===== src/rtl/mem_stall_ctrl.sv =====
// Data-memory access sequencer: drives the dmem handshake, freezes the pipeline
// while an access is outstanding and merges hazard-unit stalls/flushes.
module mem_stall_ctrl #(
    parameter int TIMEOUT_CYCLES = 256,
    parameter int CNT_W          = 32
) (
    input  logic             clk_i,
    input  logic             rst_i,
    input  logic             mem_access_i,
    input  logic             mem_we_i,
    input  logic             dmem_gnt_i,
    input  logic             dmem_rvalid_i,
    input  logic             hz_stall_f_i,
    input  logic             hz_stall_d_i,
    input  logic             hz_flush_d_i,
    input  logic             hz_flush_e_i,
    input  logic             pc_src_e_i,
    output logic             dmem_req_o,
    output logic             stall_f_o,
    output logic             stall_d_o,
    output logic             stall_e_o,
    output logic             stall_m_o,
    output logic             flush_d_o,
    output logic             flush_e_o,
    output logic             flush_w_o,
    output logic             redirect_en_o,
    output logic             bus_err_o,
    output logic [CNT_W-1:0] stall_cnt_o
);

    localparam int TW = (TIMEOUT_CYCLES > 2) ? $clog2(TIMEOUT_CYCLES) : 1;
    localparam logic [TW-1:0] LIM = TW'(TIMEOUT_CYCLES - 1);

    typedef enum logic [1:0] {
        IDLE,
        WAIT_GNT,
        WAIT_RSP
    } state_t;

    state_t           r_state;
    logic [TW-1:0]    r_cnt;
    logic             r_bus_err;
    logic [CNT_W-1:0] r_stall_cnt;

    logic w_idle;
    logic w_done_nat;
    logic w_timeout;
    logic w_done;
    logic w_mem_stall;

    always_comb begin
        w_done_nat = 1'b0;
        unique case (r_state)
            IDLE:     w_done_nat = mem_access_i & dmem_gnt_i
                                   & (mem_we_i | dmem_rvalid_i);
            WAIT_GNT: w_done_nat = dmem_gnt_i & (mem_we_i | dmem_rvalid_i);
            WAIT_RSP: w_done_nat = dmem_rvalid_i;
            default:  w_done_nat = 1'b0;
        endcase
    end

    assign w_idle      = (r_state == IDLE);
    // A wait that reaches the limit completes anyway, flagged as a bus error.
    assign w_timeout   = !w_idle && (r_cnt == LIM) && !w_done_nat;
    assign w_done      = w_done_nat | w_timeout;
    assign w_mem_stall = !rst_i && (!w_idle || mem_access_i) && !w_done;

    assign dmem_req_o    = !rst_i
                           && ((w_idle && mem_access_i) || r_state == WAIT_GNT);
    assign stall_f_o     = hz_stall_f_i | w_mem_stall;
    assign stall_d_o     = hz_stall_d_i | w_mem_stall;
    assign stall_e_o     = w_mem_stall;
    assign stall_m_o     = w_mem_stall;
    assign flush_w_o     = w_mem_stall;
    assign flush_d_o     = hz_flush_d_i & !w_mem_stall;
    assign flush_e_o     = hz_flush_e_i & !w_mem_stall;
    assign redirect_en_o = pc_src_e_i & !w_mem_stall;
    assign bus_err_o     = r_bus_err;
    assign stall_cnt_o   = r_stall_cnt;

    always_ff @(posedge clk_i or posedge rst_i) begin
        if (rst_i) begin
            r_state     <= IDLE;
            r_cnt       <= '0;
            r_bus_err   <= 1'b0;
            r_stall_cnt <= '0;
        end else begin
            r_bus_err <= w_timeout;
            if (w_mem_stall && r_stall_cnt != '1)
                r_stall_cnt <= r_stall_cnt + 1'b1;
            unique case (r_state)
                IDLE: begin
                    r_cnt <= '0;
                    if (mem_access_i && !w_done)
                        r_state <= dmem_gnt_i ? WAIT_RSP : WAIT_GNT;
                end
                WAIT_GNT: begin
                    if (w_done) begin
                        r_state <= IDLE;
                    end else begin
                        r_cnt <= r_cnt + 1'b1;
                        if (dmem_gnt_i)
                            r_state <= WAIT_RSP;
                    end
                end
                WAIT_RSP: begin
                    if (w_done)
                        r_state <= IDLE;
                    else
                        r_cnt <= r_cnt + 1'b1;
                end
                default: r_state <= IDLE;
            endcase
        end
    end

endmodule


===== config.mk =====
export PLATFORM = asap7
export DESIGN_NAME = mem_stall_ctrl
export DESIGN_NICKNAME = d
export VERILOG_FILES = /design/src/rtl/mem_stall_ctrl.sv
export SDC_FILE = /design/constraint.sdc
export NUM_CORES = 1
export LEC_CHECK = 0
export BUFFER_PORTS_ARGS = -buffer_cell BUFx2_ASAP7_75t_R
export CAP_MARGIN = 10
export CELL_PAD_IN_SITES_DETAIL_PLACEMENT = 1
export CELL_PAD_IN_SITES_GLOBAL_PLACEMENT = 1
export CORE_MARGIN = 1.5
export CORE_UTILIZATION = 35
export CORNER = TC
export CTS_CLUSTER_DIAMETER = 15
export DETAILED_ROUTE_END_ITERATION = 7
export GPL_TIMING_DRIVEN = 0
export HOLD_SLACK_MARGIN = 10.0
export PLACE_DENSITY = 0.7
export SLEW_MARGIN = 25
export SYNTH_ARGS = -nofsm -noshare
export SYNTH_HDL_FRONTEND = slang
export SYNTH_SLANG_ARGS = --single-unit

===== constraint.sdc =====
# times in ps, capacitances in fF
create_clock -name clk_i -period 995 [get_ports clk_i]
set_input_delay 49.75 -clock clk_i [delete_from_list [all_inputs] [get_ports clk_i]]
set_output_delay 49.75 -clock clk_i [all_outputs]
set_load 0.5 [all_outputs]

===== asap7_excerpts/config.mk =====
# Excerpt of asap7/config.mk
# A value set with ?= is a default, which the design's own settings replace.
export DONT_USE_CELLS          = *x1p*_ASAP7* *xp*_ASAP7*
export DONT_USE_CELLS          += SDF* ICG*
export IO_PLACER_H             ?= M4
export IO_PLACER_V             ?= M5
export MIN_ROUTING_LAYER       ?= M2
export MIN_CLK_ROUTING_LAYER   ?= M4
export MAX_ROUTING_LAYER       ?= M7

===== asap7_excerpts/tech.lef =====
# Excerpt of asap7/lef/asap7_tech_1x_201209.lef
LAYER M2
  TYPE ROUTING ;
  DIRECTION HORIZONTAL ;
  WIDTH 0.018 ;
  PITCH 0.045 0.036 ;
END M2
LAYER M3
  TYPE ROUTING ;
  DIRECTION VERTICAL ;
  PITCH 0.036 ;
  WIDTH 0.018 ;
END M3
LAYER M4
  TYPE ROUTING ;
  DIRECTION HORIZONTAL ;
  PITCH 0.048 ;
  WIDTH 0.024 ;
END M4
LAYER M5
  TYPE ROUTING ;
  DIRECTION VERTICAL ;
  PITCH 0.048 ;
  WIDTH 0.024 ;
END M5
LAYER M6
  TYPE ROUTING ;
  DIRECTION HORIZONTAL ;
  PITCH 0.064 ;
  WIDTH 0.032 ;
END M6
LAYER M7
  TYPE ROUTING ;
  DIRECTION VERTICAL ;
  PITCH 0.064 ;
  WIDTH 0.032 ;
  TYPE ROUTING ;
  DIRECTION VERTICAL ;
END M7
# Excerpt of asap7/lef/asap7sc7p5t_28_R_1x_220121a.lef
SITE asap7sc7p5t
  CLASS CORE ;
  SIZE 0.054 BY 0.270 ;
END asap7sc7p5t

===== asap7_excerpts/setRC.tcl =====
# Excerpt of asap7/setRC.tcl
# kohm/um and fF/um, for estimates until the routed wires are extracted.
set_layer_rc -layer M2 -resistance 4.62311E-02 -capacitance 1.84542E-01
set_layer_rc -layer M3 -resistance 3.63251E-02 -capacitance 1.53955E-01
set_layer_rc -layer M4 -resistance 2.03083E-02 -capacitance 1.89434E-01
set_layer_rc -layer M5 -resistance 1.93005E-02 -capacitance 1.71593E-01
set_layer_rc -layer M6 -resistance 1.18619E-02 -capacitance 1.76146E-01
set_layer_rc -layer M7 -resistance 1.25311E-02 -capacitance 1.47030E-01
set_wire_rc -signal -resistance 3.23151E-02 -capacitance 1.73323E-01
set_wire_rc -clock -resistance 5.13971E-02 -capacitance 1.44549E-01

===== asap7_excerpts/cells.lib =====
/* An excerpt, not the whole library; the values are those that the flow read. It holds, for a
   selection of cell families, the type with the most total area after synthesis (run 1). Some cells
   of the worst setup path after layout (run 1) are included. Some of that path's arcs have their
   delay table, in full. Further tables are examples, with their first few index points only. All
   files have the units and conditions of the first. Everything else is left out. */
/* asap7/lib/NLDM/asap7sc7p5t_INVBUF_RVT_TT_nldm_220122.lib.gz */
library (asap7sc7p5t_INVBUF_RVT_TT_nldm_211120) {
  delay_model : table_lookup;
  capacitive_load_unit (1,ff);
  leakage_power_unit : "1pW";
  time_unit : "1ps";
  voltage_unit : "1V";
  input_threshold_pct_fall : 50;
  input_threshold_pct_rise : 50;
  nom_temperature : 25;
  nom_voltage : 0.7;
  output_threshold_pct_fall : 50;
  output_threshold_pct_rise : 50;
  slew_lower_threshold_pct_fall : 10;
  slew_lower_threshold_pct_rise : 10;
  slew_upper_threshold_pct_fall : 90;
  slew_upper_threshold_pct_rise : 90;
  operating_conditions (PVT_0P7V_25C) {
    process : 1;
    temperature : 25;
    voltage : 0.7;
  }
  lu_table_template (delay_template_7x7_x1) {
    variable_1 : input_net_transition;
    variable_2 : total_output_net_capacitance;
  }
  cell (INVx1_ASAP7_75t_R) {
    area : 0.04374;
    leakage_power () {
      value : 51.1588;
    }
    pin (Y) {
      direction : output;
      function : "!A";
      timing () {
        related_pin : "A";
        timing_sense : negative_unate;
        timing_type : combinational;
        cell_fall (delay_template_7x7_x1) {
          index_1 ("5, 10, 20, 40, 80, 160, 320");
          index_2 ("0.72, 1.44, 2.88, 5.76, 11.52, 23.04, 46.08");
          values ( \
            "6.00518, 8.39622, 13.0781, 22.4237, 41.1426, 78.379, 153.031", \
            "7.71302, 10.1596, 14.8368, 24.1492, 42.761, 80.0613, 154.617", \
            "10.1061, 13.3743, 18.4017, 27.697, 46.399, 83.5346, 158.105", \
            "13.269, 17.8226, 24.5832, 35.049, 53.655, 90.7296, 165.181", \
            "17.3575, 23.7179, 33.1966, 47.1425, 68.0362, 105.158, 179.514", \
            "22.5185, 31.2389, 44.3655, 63.7283, 92.1292, 134.491, 208.906", \
            "28.6074, 40.4989, 58.5851, 85.3283, 124.678, 182.428, 267.697" \
          );
        }
      }
    }
    pin (A) {
      direction : input;
      capacitance : 0.619928;
    }
  }
}
/* asap7/lib/NLDM/asap7sc7p5t_OA_RVT_TT_nldm_211120.lib.gz */
library (asap7sc7p5t_OA_RVT_TT_nldm_211120) {
  cell (OAI21x1_ASAP7_75t_R) {
    area : 0.11664;
    leakage_power () {
      value : 140.085;
    }
    pin (Y) {
      direction : output;
      function : "(!A1 * !A2) + (!B)";
    }
    pin (A1) {
      direction : input;
      capacitance : 1.1124;
    }
    pin (A2) {
      direction : input;
      capacitance : 0.952497;
    }
    pin (B) {
      direction : input;
      capacitance : 1.25069;
    }
  }
}
/* asap7/lib/NLDM/asap7sc7p5t_SEQ_RVT_TT_nldm_220123.lib */
library (asap7sc7p5t_SEQ_RVT_TT_nldm_220123) {
  lu_table_template (delay_template_7x7) {
    variable_1 : input_net_transition;
    variable_2 : total_output_net_capacitance;
  }
  power_lut_template (passive_power_template_7x1) {
    variable_1 : input_transition_time;
  }
  cell (DFFASRHQNx1_ASAP7_75t_R) {
    area : 0.37908;
    leakage_power () {
      value : 288.555;
    }
    pin (QN) {
      direction : output;
      function : "IQN";
      timing () {
        related_pin : "CLK";
        timing_sense : non_unate;
        timing_type : rising_edge;
        cell_fall (delay_template_7x7) {
          index_1 ("5, 10, 20, 40, 80, 160, 320");
          index_2 ("0.72, 1.44, 2.88, 5.76, 11.52, 23.04, 46.08");
          values ( \
            "52.3163, 58.133, 67.2161, 80.6453, 102.26, 141.037, 216.121", \
            "54.0278, 59.8579, 68.9454, 82.3745, 103.994, 142.767, 217.848", \
            "57.3852, 63.2169, 72.3062, 85.7377, 107.359, 146.133, 221.215", \
            "63.0432, 68.8819, 77.9739, 91.4094, 113.046, 151.79, 226.828", \
            "71.2421, 77.1001, 86.1947, 99.6339, 121.274, 160.028, 235.072", \
            "82.509, 88.3227, 97.4044, 110.844, 132.466, 171.227, 246.26", \
            "97.6352, 103.419, 112.47, 125.896, 147.549, 186.348, 261.403" \
          );
        }
      }
    }
    pin (CLK) {
      direction : input;
      capacitance : 0.462899;
      internal_power () {
        when : "(!D * !RESETN * !SETN * !QN)";
        rise_power (passive_power_template_7x1) {
          index_1 ("5, 10, 20");
          values ( \
            "0.267014, 0.264108, 0.259228" \
          );
        }
      }
    }
    pin (D) {
      direction : input;
      capacitance : 0.561679;
    }
    pin (RESETN) {
      direction : input;
      capacitance : 0.73979;
    }
    pin (SETN) {
      direction : input;
      capacitance : 1.07945;
    }
    ff (IQN,IQNN) {
      clear : "!SETN";
      clocked_on : "CLK";
      next_state : "!D";
      preset : "!RESETN";
    }
  }
}
/* asap7/lib/NLDM/asap7sc7p5t_SIMPLE_RVT_TT_nldm_211120.lib.gz */
library (asap7sc7p5t_SIMPLE_RVT_TT_nldm_211120) {
  lu_table_template (delay_template_7x7_x1) {
    variable_1 : input_net_transition;
    variable_2 : total_output_net_capacitance;
  }
  power_lut_template (power_template_7x7_x1) {
    variable_1 : input_transition_time;
    variable_2 : total_output_net_capacitance;
  }
  cell (OR3x1_ASAP7_75t_R) {
    area : 0.08748;
    leakage_power () {
      value : 98.7865;
    }
    pin (Y) {
      direction : output;
      function : "(A) + (B) + (C)";
    }
    pin (A) {
      direction : input;
      capacitance : 0.591509;
    }
    pin (B) {
      direction : input;
      capacitance : 0.553062;
    }
    pin (C) {
      direction : input;
      capacitance : 0.553348;
    }
  }
  cell (OR5x1_ASAP7_75t_R) {
    area : 0.11664;
    pin (Y) {
      direction : output;
      function : "(A) + (B) + (C) + (D) + (E)";
      timing () {
        related_pin : "A";
        timing_sense : positive_unate;
        timing_type : combinational;
        cell_fall (delay_template_7x7_x1) {
          index_1 ("5, 10, 20, 40, 80, 160, 320");
          index_2 ("0.72, 1.44, 2.88, 5.76, 11.52, 23.04, 46.08");
          values ( \
            "36.8071, 41.353, 48.6272, 60.4878, 81.0012, 119.188, 194.038", \
            "37.5952, 42.1319, 49.4016, 61.2732, 81.7868, 119.969, 194.811", \
            "39.6662, 44.2094, 51.4692, 63.3391, 83.8925, 122.037, 196.901", \
            "45.0645, 49.4377, 56.6735, 68.7139, 89.2753, 127.391, 202.287", \
            "54.0777, 58.7202, 66.1094, 78.1715, 98.5103, 136.784, 211.576", \
            "67.3983, 72.0429, 79.4528, 91.5553, 112.456, 150.986, 225.877", \
            "86.2569, 91.3005, 98.9752, 111.239, 132.192, 170.899, 246.521" \
          );
        }
      }
    }
    pin (A) {
      direction : input;
      capacitance : 0.516661;
    }
    pin (B) {
      direction : input;
      capacitance : 0.469667;
    }
    pin (C) {
      direction : input;
      capacitance : 0.468006;
    }
    pin (D) {
      direction : input;
      capacitance : 0.468636;
    }
    pin (E) {
      direction : input;
      capacitance : 0.505944;
    }
  }
  cell (XNOR2x2_ASAP7_75t_R) {
    area : 0.16038;
    leakage_power () {
      value : 236.537;
    }
    pin (Y) {
      direction : output;
      function : "(A * B) + (!A * !B)";
      internal_power () {
        related_pin : "B";
        when : "!A";
        rise_power (power_template_7x7_x1) {
          index_1 ("5, 10, 20");
          index_2 ("1.44, 2.88, 5.76");
          values ( \
            "0.489691, 0.497529, 0.505231", \
            "0.485732, 0.493245, 0.500665", \
            "0.479902, 0.487415, 0.495257" \
          );
        }
      }
    }
    pin (A) {
      direction : input;
      capacitance : 0.972655;
    }
    pin (B) {
      direction : input;
      capacitance : 0.940348;
    }
  }
}

# Word-level counts from Yosys, hierarchy flattened
# Cells that the tools add are included.
# totals
elab_cells	53
output_inout_bits	42
reg_bits	43
in_bits	11
# op_classes
addsub	2
n_mux	9
n_eq_ne	8
n_bitwise	10
reduce_logical	20
# op_table
operator	n
32-bit by 1-bit adder with 32-bit output (second input constant)	1
32-bit inequality test (second input constant)	1
8-bit case mux with 2 select lines	1
2-bit 2-to-1 mux	5
8-bit by 1-bit adder with 8-bit output (second input constant)	1
8-bit == test (second input constant)	1
1-bit logical AND	8
8-bit 2-to-1 mux	1
1-bit bitwise AND	6
2-bit case mux with 3 select lines	1
1-bit logical NOT	5
2-bit inequality test (second input constant)	2
1-bit OR	4
3-bit inequality test (second input constant)	1
1-bit case mux with 3 select lines	1
3-bit AND reduction	1
2-bit by 1-bit == test with 1-bit output (second input constant)	1
2-bit == test (second input constant)	1
2-bit logical NOT	1
1-bit logical OR	2
2-bit by 1-bit inequality test with 1-bit output (second input constant)	1
2-bit AND reduction	1
2-bit nonzero test	1
2-bit OR reduction	1

# Logic depth before layout (Yosys ltp)
# Gate-level depths: netlist (run 1).
# logic_depth
word_depth	10
mapped_depth	9
depth_no_buf	6

# Least setup slack after synthesis (run 1)
# No wires, ideal clock.
# synth_timing
path_type	input-to-reg
start	input port rst_i
end	register r_stall_cnt[24] (netlist: stall_cnt_o[24])
arrival_ps	372.8
setup_ps	24.5
n_path_buf	1
slack_ps	597.8
stages	6
cell_sequence	INVx1 > OAI21x1 > OR4x2 > BUFx6f > OR4x2 > XNOR2x1
# synth_via
elab_chain_cells	4
# synth_lines
element	line_no	source
start, declared	8	input logic rst_i,
1-bit logical NOT (no line)	n/a	
1-bit logical AND (2 in series)	66	assign w_mem_stall = !rst_i && (!w_idle || mem_access_i) && !w_done;
1-bit logical AND	89	if (w_mem_stall && r_stall_cnt != '1)
end signal, assigned	90	r_stall_cnt <= r_stall_cnt + 1'b1;
end, declared	43	logic [CNT_W-1:0] r_stall_cnt;
# Every way passes these cells.
# A chain may end at the register's enable or synchronous reset.

# Worst setup path after layout (run 1)
# layout_timing
start	register r_cnt[0]
end	output port stall_f_o
# layout_via
elab_chain_cells	7
# layout_lines
element	line_no	source
start, declared	41	logic [TW-1:0] r_cnt;
start signal, assigned	101	r_cnt <= r_cnt + 1'b1;
start signal, assigned	110	r_cnt <= r_cnt + 1'b1;
8-bit == test	64	assign w_timeout = !w_idle && (r_cnt == LIM) && !w_done_nat;
1-bit logical AND (2 in series)	64	
1-bit OR	65	assign w_done = w_done_nat | w_timeout;
1-bit logical NOT	66	
1-bit logical AND	66	
1-bit OR	70	assign stall_f_o = hz_stall_f_i | w_mem_stall;
end, declared	19	output logic stall_f_o,
# Every way passes these cells.

# Use of the excerpt's cells after synthesis (run 1)
# synth_cell_usage
cell	n	total_area_um2
DFFASRHQNx1	43	16.300
XNOR2x2	15	2.406
INVx1	44	1.925
OR3x1	21	1.837
OAI21x1	13	1.516
OR5x1	10	1.166
types not in the excerpt (24)	92	9.929
total	238	35.079

# Slew, load and delay along the final worst setup path (run 1)
# Loads are pin plus wire capacitance. Wire resistance can move a delay away from a plain table lookup.
# layout_path_start
path_type	reg-to-output
launch_clk_at_ps	53.7
# layout_path_arcs
cell	pins	edge_in_out	wire_delay_in_ps	in_slew_ps	output_load_fF	cell_delay_ps
DFFASRHQNx1	CLK->QN	rise->fall	0.0	38.4	3.76	81.4
OR5x1	A->Y	fall->fall	0.6	45.5	1.55	51.2
OR5x2	D->Y	fall->fall	0.1	22.6	5.73	71.6
INVx2	A->Y	fall->rise	0.2	36.6	1.80	15.4
OR3x1	B->Y	rise->rise	0.1	17.5	2.45	24.9
INVx1	A->Y	rise->fall	0.3	25.5	3.00	20.4
OR2x2	B->Y	fall->fall	0.3	25.8	0.58	27.0
BUFx2	A->Y	fall->fall	0.0	8.5	0.76	18.2
# layout_path_end
arrival_ps	365.5
required_ps	945.2
slack_ps	579.8

==> results of run 1 <==
## worst reg2reg max path, stage delays in order, from the launching register on
cell,delay (ps)
DFFASRHQNx1_ASAP7_75t_R,84
OR4x2_ASAP7_75t_R,61
OR5x1_ASAP7_75t_R,61
NOR3x1_ASAP7_75t_R,20
OR4x2_ASAP7_75t_R,34
BUFx6f_ASAP7_75t_R,29
OR3x1_ASAP7_75t_R,25
XNOR2x1_ASAP7_75t_R,23
## sequential cells by signal (all words and copies together), names as in the netlist
register,flops
r_cnt,8
stall_cnt_o,32
bus_err_o,1
r_state,2
## routing by layer
metal  GRT usage, %  part of all wire, %
M3             10.2                   47
M5             1.10                  1.8
M7                0                    0
M2             12.6                   43
M4             2.05                  7.9
M6                0                    0
## cells in the mapped netlist, types with 6 or more instances
cell type,n
INVx1_ASAP7_75t_R,44
DFFASRHQNx1_ASAP7_75t_R,43
OR3x1_ASAP7_75t_R,21
AND2x2_ASAP7_75t_R,16
XNOR2x2_ASAP7_75t_R,15
OAI21x1_ASAP7_75t_R,13
XNOR2x1_ASAP7_75t_R,12
OR5x1_ASAP7_75t_R,10
OR4x1_ASAP7_75t_R,8
AO21x1_ASAP7_75t_R,7
AND4x1_ASAP7_75t_R,6
OR2x2_ASAP7_75t_R,6
## placed cells by master (no fill, tap or decap), types with 3 or more instances in the layout
cell type	netlist	layout
BUFx6f_ASAP7_75t_R	3	3
OR2x2_ASAP7_75t_R	6	6
OR3x1_ASAP7_75t_R	21	21
OR4x1_ASAP7_75t_R	8	8
OA21x2_ASAP7_75t_R	4	4
INVx2_ASAP7_75t_R	2	3
TIEHIx1_ASAP7_75t_R	1	43
DFFASRHQNx1_ASAP7_75t_R	43	43
INVx1_ASAP7_75t_R	44	43
BUFx2_ASAP7_75t_R	3	62
AND3x1_ASAP7_75t_R	4	4
AND4x1_ASAP7_75t_R	6	6
NAND2x1_ASAP7_75t_R	3	3
AO21x1_ASAP7_75t_R	7	7
XNOR2x1_ASAP7_75t_R	12	12
AND2x2_ASAP7_75t_R	16	16
OR5x1_ASAP7_75t_R	10	10
OAI21x1_ASAP7_75t_R	13	13
OR4x2_ASAP7_75t_R	4	4
XNOR2x2_ASAP7_75t_R	15	15
## what timing repair did
item / in CTS / in global routing
gates resized for setup: 0 / 0
hold buffers: 2 / 0
endpoints found under the hold margin: 5 / 0
## worst min path at each step
stage / start / endpoint / slack [ps] / cells after the start
floorplan: stall_cnt_o[31] / stall_cnt_o[31] / 56 / 1
global placement: stall_cnt_o[31] / stall_cnt_o[31] / 60 / 1
detailed placement: rst_i / r_cnt[1] / 58 / 2
CTS: dmem_gnt_i / r_state[0] / 14 / 3
global route: dmem_gnt_i / r_state[0] / 14 / 3
finish: dmem_gnt_i / r_state[0] / 15 / 3
## through the flow
step	power (W)	hold WS [ps]
after detailed placement	0.000128	58.0
after CTS	0.000156	14.2
after global routing	0.000162	14.2
after global placement	0.000127	59.7
after floorplan	0.000110	56.0
final	0.000155	14.8
## layout make-up
| type | instances | area, µm² | area share (%) |
|---|---|---|---|
| well taps | 72 | 2.10 | 4.75 |
| repair buffers | 56 | 4.46 | 10.1 |
| tie cells | 43 | 1.88 | 4.25 |
| flip-flops and latches | 43 | 16.3 | 36.8 |
| multi-input cells | 139 | 15.7 | 35.6 |
| plain buffers | 9 | 0.948 | 2.14 |
| inverters | 46 | 2.06 | 4.65 |
| clock buffers | 7 | 0.744 | 1.68 |
## report_power, final
| group | leakage [nW] | switching (W) | internal, W |
|---|---|---|---|
| Clock | 0.887 | 0.0000162 | 0.0000127 |
| Combinational | 22.1 | 0.0000322 | 0.0000331 |
| Sequential | 7.11 | 0.00000967 | 0.0000506 |
| Total | 30.1 | 0.0000581 | 0.0000964 |
## cell families (layout without fill, tap and decap cells)
family                    count (synthesis)  count (layout)
AOI/OAI and AO/OA                        28              28
xor gates and xnor gates                 27              27
buffers and inverters                    55             118
DFF                                      43              43
other                                     1              43
and+or+nand+nor                          84              84
==> metrics, run 1 <==
status finished, final reports clean; headroom to the max-slew limit 79.5%; Avg Cell Area, Syn 0.147 µm²; quantity of I/O buffers inserted on ports 52; floorplan core area 97.1 µm²; Sink Count 43; endpoint of the worst-slack reg-to-reg timing path stall_cnt_o[23]; reg2reg setup slack 641 ps; max-cap violations 0; Seq cells post-synth 43; adder-cell area share of the yosys netlist 0%; vertical extent of the die 13.0 µm; Area growth, synth to finish 26.1%; setup_tns 0 ps; number of failing setup endpoints in the final timing report 0; arrival time worst endpoint 365 ps; Design Area, Final 44.2 µm²; nature of the critical path endpoint primary output; ratio of cells with drive above 1 in the final layout 36.2%; critical path endpoint stall_f_o; classification of the worst-slack hold path primary input to register; Yosys warnings 1; Pre-antenna DRT Iters 3; Worst Clk Skew 5.51 ps; final critical-path required period 415 ps; detailed-routed wire length on M4 56 µm; most used flip-flop cell after synthesis DFFASRHQNx1_ASAP7_75t_R; DR iter-0 viols 91; number of global-route vias before repair 2319; H-tree depth reported by CTS 2; biggest fanout along the worst timing path 8; wire per inst 1.70 µm; Final Max Tran Viols 0; final period utilization 41.7%; post-place setup slack 642 ps; root buffer cell BUFx2_ASAP7_75t_R; post-synthesis compound-gate area fraction 8.81%; post-DP HPWL 551 µm; routed vias 2422; Skew-Pair Late Insertion Delay 54 ps; path length in cells of the critical path 7; number of instances in the placed design 406; XOR/XNOR share of the synthesized area 12.8%; main combinational cell family by area after synthesis simple AND/OR/NAND/NOR gates; clock buffer count from CTS 5; final core utilization 45.6%; RSZ-0062 raised after global routing no; number of failing hold endpoints at the final stage 0; sequential share of the synthesized area 46.5%; depth of the worst register-to-register path 7; Mapped Cells 238; remaining antenna violation count after routing 0; TritonCTS clock tree built; highest cell delay on the worst timing path 81 ps; global-route wire length before repair 1160 µm; drt total wl 706 µm; Pwr Density 3490 mW/mm²; cells traversed along the worst timing path OR5x1, OR5x2, INVx2, OR3x1, INVx1, OR2x2, BUFx2; Async SR Flop Fraction 100%; Post-Layout Cell Count 415; FP Rows 36; antenna diode count 0; via count normalized by instance count 5.84; Setup CP Type register to primary output; maximum number of pins on one net before global-route repair 22; weighted congestion reported at the end of routability-driven placement 0.512; maximum frequency from static timing analysis 2.41 GHz; aggregate global-route resource usage 5.29%; Worst setup startpoint r_cnt[0]; peak supply drop 985 µV; clock transition at the registers of the reported paths 38 ps; detailed-route DRC error count 0; number of setup buffers added after CTS 0; ports placed on the boundary 53; source of the worst register-to-register timing path stall_cnt_o[1]; Overflow after GRT 0; area of the die 169 µm²; overall die width 13.0 µm; Synth area leaders DFFASRHQNx1_ASAP7_75t_R, XNOR2x2_ASAP7_75t_R, XNOR2x1_ASAP7_75t_R, INVx1_ASAP7_75t_R, OR3x1_ASAP7_75t_R; total length of routed M3 wires 329 µm; transition time of the tightest slew-check pin 65.5 ps; required time of the worst setup path 945 ps; area leader, netlist DFFASRHQNx1_ASAP7_75t_R; post-synthesis simple-gate area fraction 23.2%; kind of cell adding the most delay to the critical path simple AND/OR/NAND/NOR gates; number of nets in the layout 354; Worst Path Buf+Inv 3; number of distinct standard cells referenced by the synthesized netlist 30; starting density of the core 36.1%; Critical-path top delay cell DFFASRHQNx1_ASAP7_75t_R; Static Leakage 30.1 nW; Filler cells 653; CTS Buffer Depth 2; proportion of netlist area held by the largest area contributor 46.5%; M2 Wirelength 307 µm; kind of start point of the critical path register; total standard cell area after synthesis 35.1 µm²; placed standard-cell area 43.3 µm²; final worst setup slack 580 ps
Note: power is estimated with default switching activity, not from simulation.
==> run 2, diff against run 1 <==
- ABC_AREA: unset -> 1
- PLACE_DENSITY: 0.7 -> 0.69
- clock period: 995 -> 430 ps (I/O delays scaled with it)
==> metrics, run 2 <==
floorplan core area 130 µm² (+34%); headroom to the max-slew limit 78.8% (-0.69 points); final critical-path required period 340 ps; number of setup buffers added after CTS 0 (unchanged); global-route wire length before repair 1540 µm (+33%); status finished, final reports clean; remaining antenna violation count after routing 0 (unchanged); starting density of the core 35.4% (-0.69 points); most frequent standard cell in the layout excluding fill and tap cells NOR2x1_ASAP7_75t_R; Skew-Pair Late Insertion Delay 58 ps (+4 ps); post-DP HPWL 762 µm (+38%); Mapped Cells 343 (+44%); via count normalized by instance count 5.62 (-3.7%); transition time of the tightest slew-check pin 67.7 ps (+2.20 ps); number of failing hold endpoints at the final stage 0 (unchanged); classification of the worst-slack hold path primary input to register; clock buffer count from CTS 5 (unchanged); Static Leakage 39.1 nW (+30%); root buffer cell BUFx4_ASAP7_75t_R; final period utilization 79.1%; Largest register FFs 32 (unchanged); routed vias 3035 (+25%); biggest fanout along the worst timing path 4 (-4); CTS Buffer Depth 2 (unchanged); Synth area leaders DFFASRHQNx1_ASAP7_75t_R, NOR2x1_ASAP7_75t_R, NAND2x1_ASAP7_75t_R, NAND3x1_ASAP7_75t_R, XOR2x2_ASAP7_75t_R; Overflow after GRT 0 (unchanged); Sink Count 43 (unchanged); RSZ-0062 raised after global routing no; ratio of cells with drive above 1 in the final layout 29.6% (-6.5 points); Avg Cell Area, Syn 0.134 µm² (-9.0%); proportion of netlist area held by the largest area contributor 35.4% (-11 points); peak supply drop 1770 µV (+80%); overall die width 14.5 µm (+11%); Pre-antenna DRT Iters 2 (-1); sequential share of the synthesized area 35.4% (-11 points); number of instances in the placed design 523 (+29%); Worst Clk Skew 4.04 ps (-1.47 ps); Final Max Tran Viols 0 (unchanged); quantity of I/O buffers inserted on ports 52 (unchanged); Setup CP Type register to primary output; number of nets in the layout 466 (+32%); antenna diode count 0 (unchanged); FP Rows 42 (+17%); maximum number of pins on one net before global-route repair 21 (-4.5%); total length of routed M3 wires 472 µm (+43%); vertical extent of the die 14.5 µm (+11%); number of distinct standard cells referenced by the synthesized netlist 29 (-3.3%); max-cap violations 0 (unchanged); Seq cells post-synth 43 (unchanged); highest-count cells in the layout ignoring fill and taps NOR2x1_ASAP7_75t_R, BUFx2_ASAP7_75t_R, INVx1_ASAP7_75t_R; Yosys warnings 1 (unchanged); nature of the critical path endpoint primary output; DR iter-0 viols 47 (-48%); Pwr Density 7820 mW/mm² (+120%); area of the die 209 µm² (+24%); kind of start point of the critical path register; most used flip-flop cell after synthesis DFFASRHQNx1_ASAP7_75t_R; top cells by count, synth NOR2x1_ASAP7_75t_R, INVx1_ASAP7_75t_R, DFFASRHQNx1_ASAP7_75t_R, NAND2x1_ASAP7_75t_R, AOI21x1_ASAP7_75t_R; total standard cell area after synthesis 46.0 µm² (+31%); CTS-repair resized insts 0 (unchanged); CTS Hold Bufs 9 (+7); post-place setup slack 90.2 ps (-552 ps); number of failing setup endpoints in the final timing report 0 (unchanged); Hold Worst Slack 13.3 ps (-1.44 ps); TritonCTS clock tree built; aggregate global-route resource usage 5.66% (+0.37 points); number of global-route vias before repair 3181 (+37%); final worst setup slack 90.0 ps (-490 ps); detailed-route DRC error count 0 (unchanged); M2 Wirelength 360 µm (+17%); drt total wl 918 µm (+30%); ports placed on the boundary 53 (unchanged); detailed-routed wire length on M4 55 µm (-1.8%); required time of the worst setup path 409 ps (-537 ps); Post-Layout Cell Count 540 (+30%); clock transition at the registers of the reported paths 26 ps (-13 ps); H-tree depth reported by CTS 2 (unchanged); arrival time worst endpoint 319 ps (-47 ps); overall power after layout 0.000439 W (+180%); area leader, netlist DFFASRHQNx1_ASAP7_75t_R; wire per inst 1.70 µm (about the same); most frequent cell after synthesis NOR2x1_ASAP7_75t_R; Area growth, synth to finish 21.9%; weighted congestion reported at the end of routability-driven placement 0.501 (-2.1%); Async SR Flop Fraction 100% (unchanged); maximum frequency from static timing analysis 2.94 GHz
[run 2: changes by cell type in the layout (fill, tap and decap cells not counted), sizes merged, moves of 4 or more]
cell	change
NAND2	+44
XNOR2	-27
AND3	+4
OR4	-12
NAND3	+15
XOR2	+22
NOR2	+78
BUF	+7
AOI21	+18
OR3	-22
OR5	-11
INV	+8
[run 2: worst paths after layout]
path / cells past startpoint / slack, ps / from / end
setup reg to reg: 9 / 94 / stall_cnt_o[0] / stall_cnt_o[25]
hold reg to reg: 1 / 58 / r_cnt[2] / r_cnt[2]
max in group asynchronous: 5 / 379 / rst_i / stall_cnt_o[23]
setup / recovery: 7 / 90 / r_state[0] / redirect_en_o
min in group asynchronous: 5 / 22 / rst_i / r_cnt[4]
hold / removal: 4 / 13 / mem_access_i / r_state[1]
[run 2: power breakdown]
group | switching [W] | internal, W | total, W | leakage, nW
logic | 0.000138 | 0.0000873 | 0.000225 | 31.5
registers | 0.0000278 | 0.000111 | 0.000139 | 6.59
clock network | 0.0000397 | 0.0000354 | 0.0000751 | 1.04
total | 0.000205 | 0.000234 | 0.000439 | 39.1
[run 2: final cells by class]
class / instances / area [µm²]
Multi-Input combinational cell: 237 / 26.2
Tap cell: 84 / 2.45
Fill cell: 877 / 73.7
Timing Repair Buffer: 63 / 4.91
Inverter: 54 / 2.46
Buffer: 8 / 0.991
Clock buffer: 8 / 0.860
Tie cell: 43 / 1.88
Sequential cell: 43 / 16.3
[run 2: critical path, stage by stage (launching register included)]
cell and delay [ps]:
DFFASRHQNx1_ASAP7_75t_R 83, INVx2_ASAP7_75t_R 26, OAI21x1_ASAP7_75t_R 18, OAI21x1_ASAP7_75t_R 26, INVx1_ASAP7_75t_R 27, NAND3x1_ASAP7_75t_R 34, AND2x2_ASAP7_75t_R 27, BUFx2_ASAP7_75t_R 18
[run 2: logic make-up (layout without fill, tap and decap cells)]
group | after synthesis | count (layout) | synth area share, %
simple gates | 173 | 173 | 38.4
compound gates | 42 | 42 | 10.7
other cells | 1 | 43 | 0.0951
flops | 43 | 43 | 35.4
buf+inv | 62 | 133 | 7.48
xor+xnor | 22 | 22 | 7.89
[run 2: stage by stage]
stage / setup TNS, ps / instance area, µm² / util [%]
after global routing: 0 / 56.1 / 43.2
after detailed placement: 0 / 54.6 / 42.0
after CTS: 0 / 56.1 / 43.2
final: 0 / 56.1 / 43.2
after global placement: -178 / 54.1 / 41.7
after floorplan: 0 / 47.8 / -
[run 2: routing by layer]
layer / part of all wire (%) / global-route usage [%]
M2: 39 / 11.6
M3: 51 / 12.2
M4: 6.0 / 1.95
M5: 3.3 / 1.68
M6: 0 / 0
M7: 0 / 0
==> run 3, diff against run 2 <==
- ABC_AREA: 1 -> 0
- PLACE_DENSITY: 0.69 -> 0.7
- clock period: 430 -> 320 ps (I/O delays scaled with it)
==> metrics, run 3 (synthesized netlist as in run 1, its figures left out) <==
status finished, violations left; Worst Clk Skew 6.63 ps (+2.59 ps); number of failing hold endpoints at the final stage 0 (unchanged); required time of the worst setup path 304 ps (-104 ps); global-route wire length before repair 1270 µm (-18%); Overflow after GRT 0 (unchanged); final core utilization 47.8% (+4.6 points); quantity of I/O buffers inserted on ports 52 (unchanged); max-cap violations 0 (unchanged); final critical-path required period 350 ps; antenna diode count 0 (unchanged); post-DP HPWL 546 µm (-28%); Static Leakage 34.2 nW (-13%); starting density of the core 36.1% (+0.69 points); aggregate global-route resource usage 5.76% (+0.10 points); ports placed on the boundary 53 (unchanged); Largest register FFs 32 (unchanged); DR iter-0 viols 55 (+17%); FP Rows 36 (-14%); wire per inst 1.75 µm (+3.0%); number of global-route vias before repair 2565 (-19%); reg2reg setup slack -28 ps (-122 ps); Pre-antenna DRT Iters 3 (+1); floorplan core area 97.1 µm² (-25%); clock transition at the registers of the reported paths 43 ps (+17 ps); biggest fanout along the worst timing path 3 (-1); remaining antenna violation count after routing 0 (unchanged); overall power after layout 0.000525 W (+20%); switching share of power 37.3% (-9.4 points); final period utilization 109%; headroom to the max-slew limit 41.1% (-38 points); nature of the critical path endpoint primary output; routed vias 2556 (-16%); weighted congestion reported at the end of routability-driven placement 0.515 (+2.8%); most frequent standard cell in the layout excluding fill and tap cells BUFx2_ASAP7_75t_R; overall die width 13.0 µm (-10%); arrival time worst endpoint 334 ps (+15 ps); area of the die 169 µm² (-19%); CTS Buffer Depth 2 (unchanged); sequential group share of total power 34.1% (+2.5 points); highest-count cells in the layout ignoring fill and taps BUFx2_ASAP7_75t_R, DFFASRHQNx1_ASAP7_75t_R, TIEHIx1_ASAP7_75t_R, INVx1_ASAP7_75t_R, BUFx3_ASAP7_75t_R; internal power contribution 0.000329 W (+41%); Pwr Density 11300 mW/mm² (+45%); RSZ-0062 raised after global routing yes; final worst setup slack -29.9 ps (-120 ps); via count normalized by instance count 5.82 (+3.6%); vertical extent of the die 13.0 µm (-10%); Sink Count 43 (unchanged); Setup CP Type register to primary output; detailed-route DRC error count 0 (unchanged); H-tree depth reported by CTS 2 (unchanged); Sw Pwr 0.000196 W (-4.4%); classification of the worst-slack hold path primary input to register; number of nets in the layout 377 (-19%); clock buffer count from CTS 5 (unchanged); root buffer cell BUFx2_ASAP7_75t_R; maximum frequency from static timing analysis 2.86 GHz; maximum number of pins on one net before global-route repair 44 (+110%); Area growth, synth to finish 32.3%; ratio of cells with drive above 1 in the final layout 40.6% (+11 points); Gate power share 49.1% (-2.2 points); Hold Worst Slack 13.3 ps (+0.0127 ps); Final Max Tran Viols 0 (unchanged); violated checks setup timing; peak supply drop 3190 µV (+80%); number of failing setup endpoints in the final timing report 39 (+39); Skew-Pair Late Insertion Delay 57 ps (about the same); transition time of the tightest slew-check pin 189 ps (+121 ps); TritonCTS clock tree built; clock group share of total power 16.8% (-0.3 points); kind of start point of the critical path register; drt total wl 769 µm (-16%)
-- run 3: cell count changes in the layout (fill, tap and decap cells not counted), moves of 12 or more --
cell | before | now
NOR2x1_ASAP7_75t_R | 66 | 1
NAND2x1_ASAP7_75t_R | 43 | 3
BUFx3_ASAP7_75t_R | 2 | 30
OR3x1_ASAP7_75t_R | 0 | 21
AOI21x1_ASAP7_75t_R | 19 | 1
NAND3x1_ASAP7_75t_R | 15 | 0
XNOR2x2_ASAP7_75t_R | 0 | 15
XOR2x2_ASAP7_75t_R | 15 | 0
NOR2x2_ASAP7_75t_R | 13 | 0
XNOR2x1_ASAP7_75t_R | 0 | 12
-- run 3: layout make-up --
| cell class | instances | area (µm²) |
|---|---|---|
| Tap cell | 72 | 2.10 |
| Timing Repair Buffer | 79 | 6.47 |
| Fill cell | 668 | 50.7 |
| Sequential cell | 43 | 16.3 |
| Tie cell | 43 | 1.88 |
| Inverter | 46 | 2.07 |
| Multi-Input combinational cell | 139 | 15.7 |
| Clock inverter | 1 | 0.0875 |
| Clock buffer | 7 | 0.642 |
| Buffer | 9 | 1.12 |
-- run 3: layer usage --
metal / global-route usage, % / vias to the layer above / wire, µm
M3: 12.1 / 100 / 389
M5: 1.40 / 0 / 23
M1: - / 985 / -
M7: 0 / - / 0
M2: 12.6 / 1435 / 303
M4: 1.83 / 36 / 52
M6: 0 / 0 / 0
-- run 3: path summary, 6_finish.rpt --
| path | from | cells after the start | to |
|---|---|---|---|
| setup / recovery | r_cnt[3] | 7 | flush_d_o |
| setup reg to reg | stall_cnt_o[10] | 7 | stall_cnt_o[29] |
| min in group asynchronous | rst_i | 3 | stall_cnt_o[11] |
| hold / removal | mem_access_i | 4 | r_state[1] |
| max in group asynchronous | rst_i | 3 | bus_err_o |
| hold reg to reg | stall_cnt_o[31] | 1 | stall_cnt_o[31] |
-- run 3: per-stage QoR --
| step | instance area [µm²] | worst slack, ps | TNS (ps) | cells |
|---|---|---|---|---|
| 5_1_grt | 46.4 | -41.9 | -1203 | 439 |
| 3_5_place_dp | 42.8 | -30.9 | -703 | 404 |
| 3_3_place_gp | 42.8 | -27.0 | -601 | 404 |
| 6_report | 46.4 | -29.9 | -778 | 439 |
| 2_1_floorplan | 36.9 | -0.536 | -0.557 | 280 |
| 4_1_cts | 46.1 | -30.6 | -737 | 436 |
-- run 3: critical path: stages (launching register included) --
cell,delay [ps]
DFFASRHQNx1_ASAP7_75t_R,70
OR5x1_ASAP7_75t_R,54
OR5x2_ASAP7_75t_R,62
INVx2_ASAP7_75t_R,12
OR3x1_ASAP7_75t_R,21
BUFx3_ASAP7_75t_R,21
AND2x2_ASAP7_75t_R,19
BUFx3_ASAP7_75t_R,16
-- run 3: power by group through the flow --
stage          combinational (W)  clock (W)  sequential, W
2_1_floorplan           0.000154          0       0.000188
3_3_place_gp            0.000202          0       0.000192
3_5_place_dp            0.000204          0       0.000192
4_1_cts                 0.000259  0.0000897       0.000179
5_1_grt                 0.000274  0.0000944       0.000181
6_report                0.000258  0.0000881       0.000179
-- run 3: what timing repair did --
action	4_1_cts	5_1_grt
endpoints found under the setup margin	39	40
endpoints found under the hold margin	45	0
hold buffers	4	0
pin swaps	38	7
setup buffers	17	3
resized for setup	21	1
gates cloned	3	0
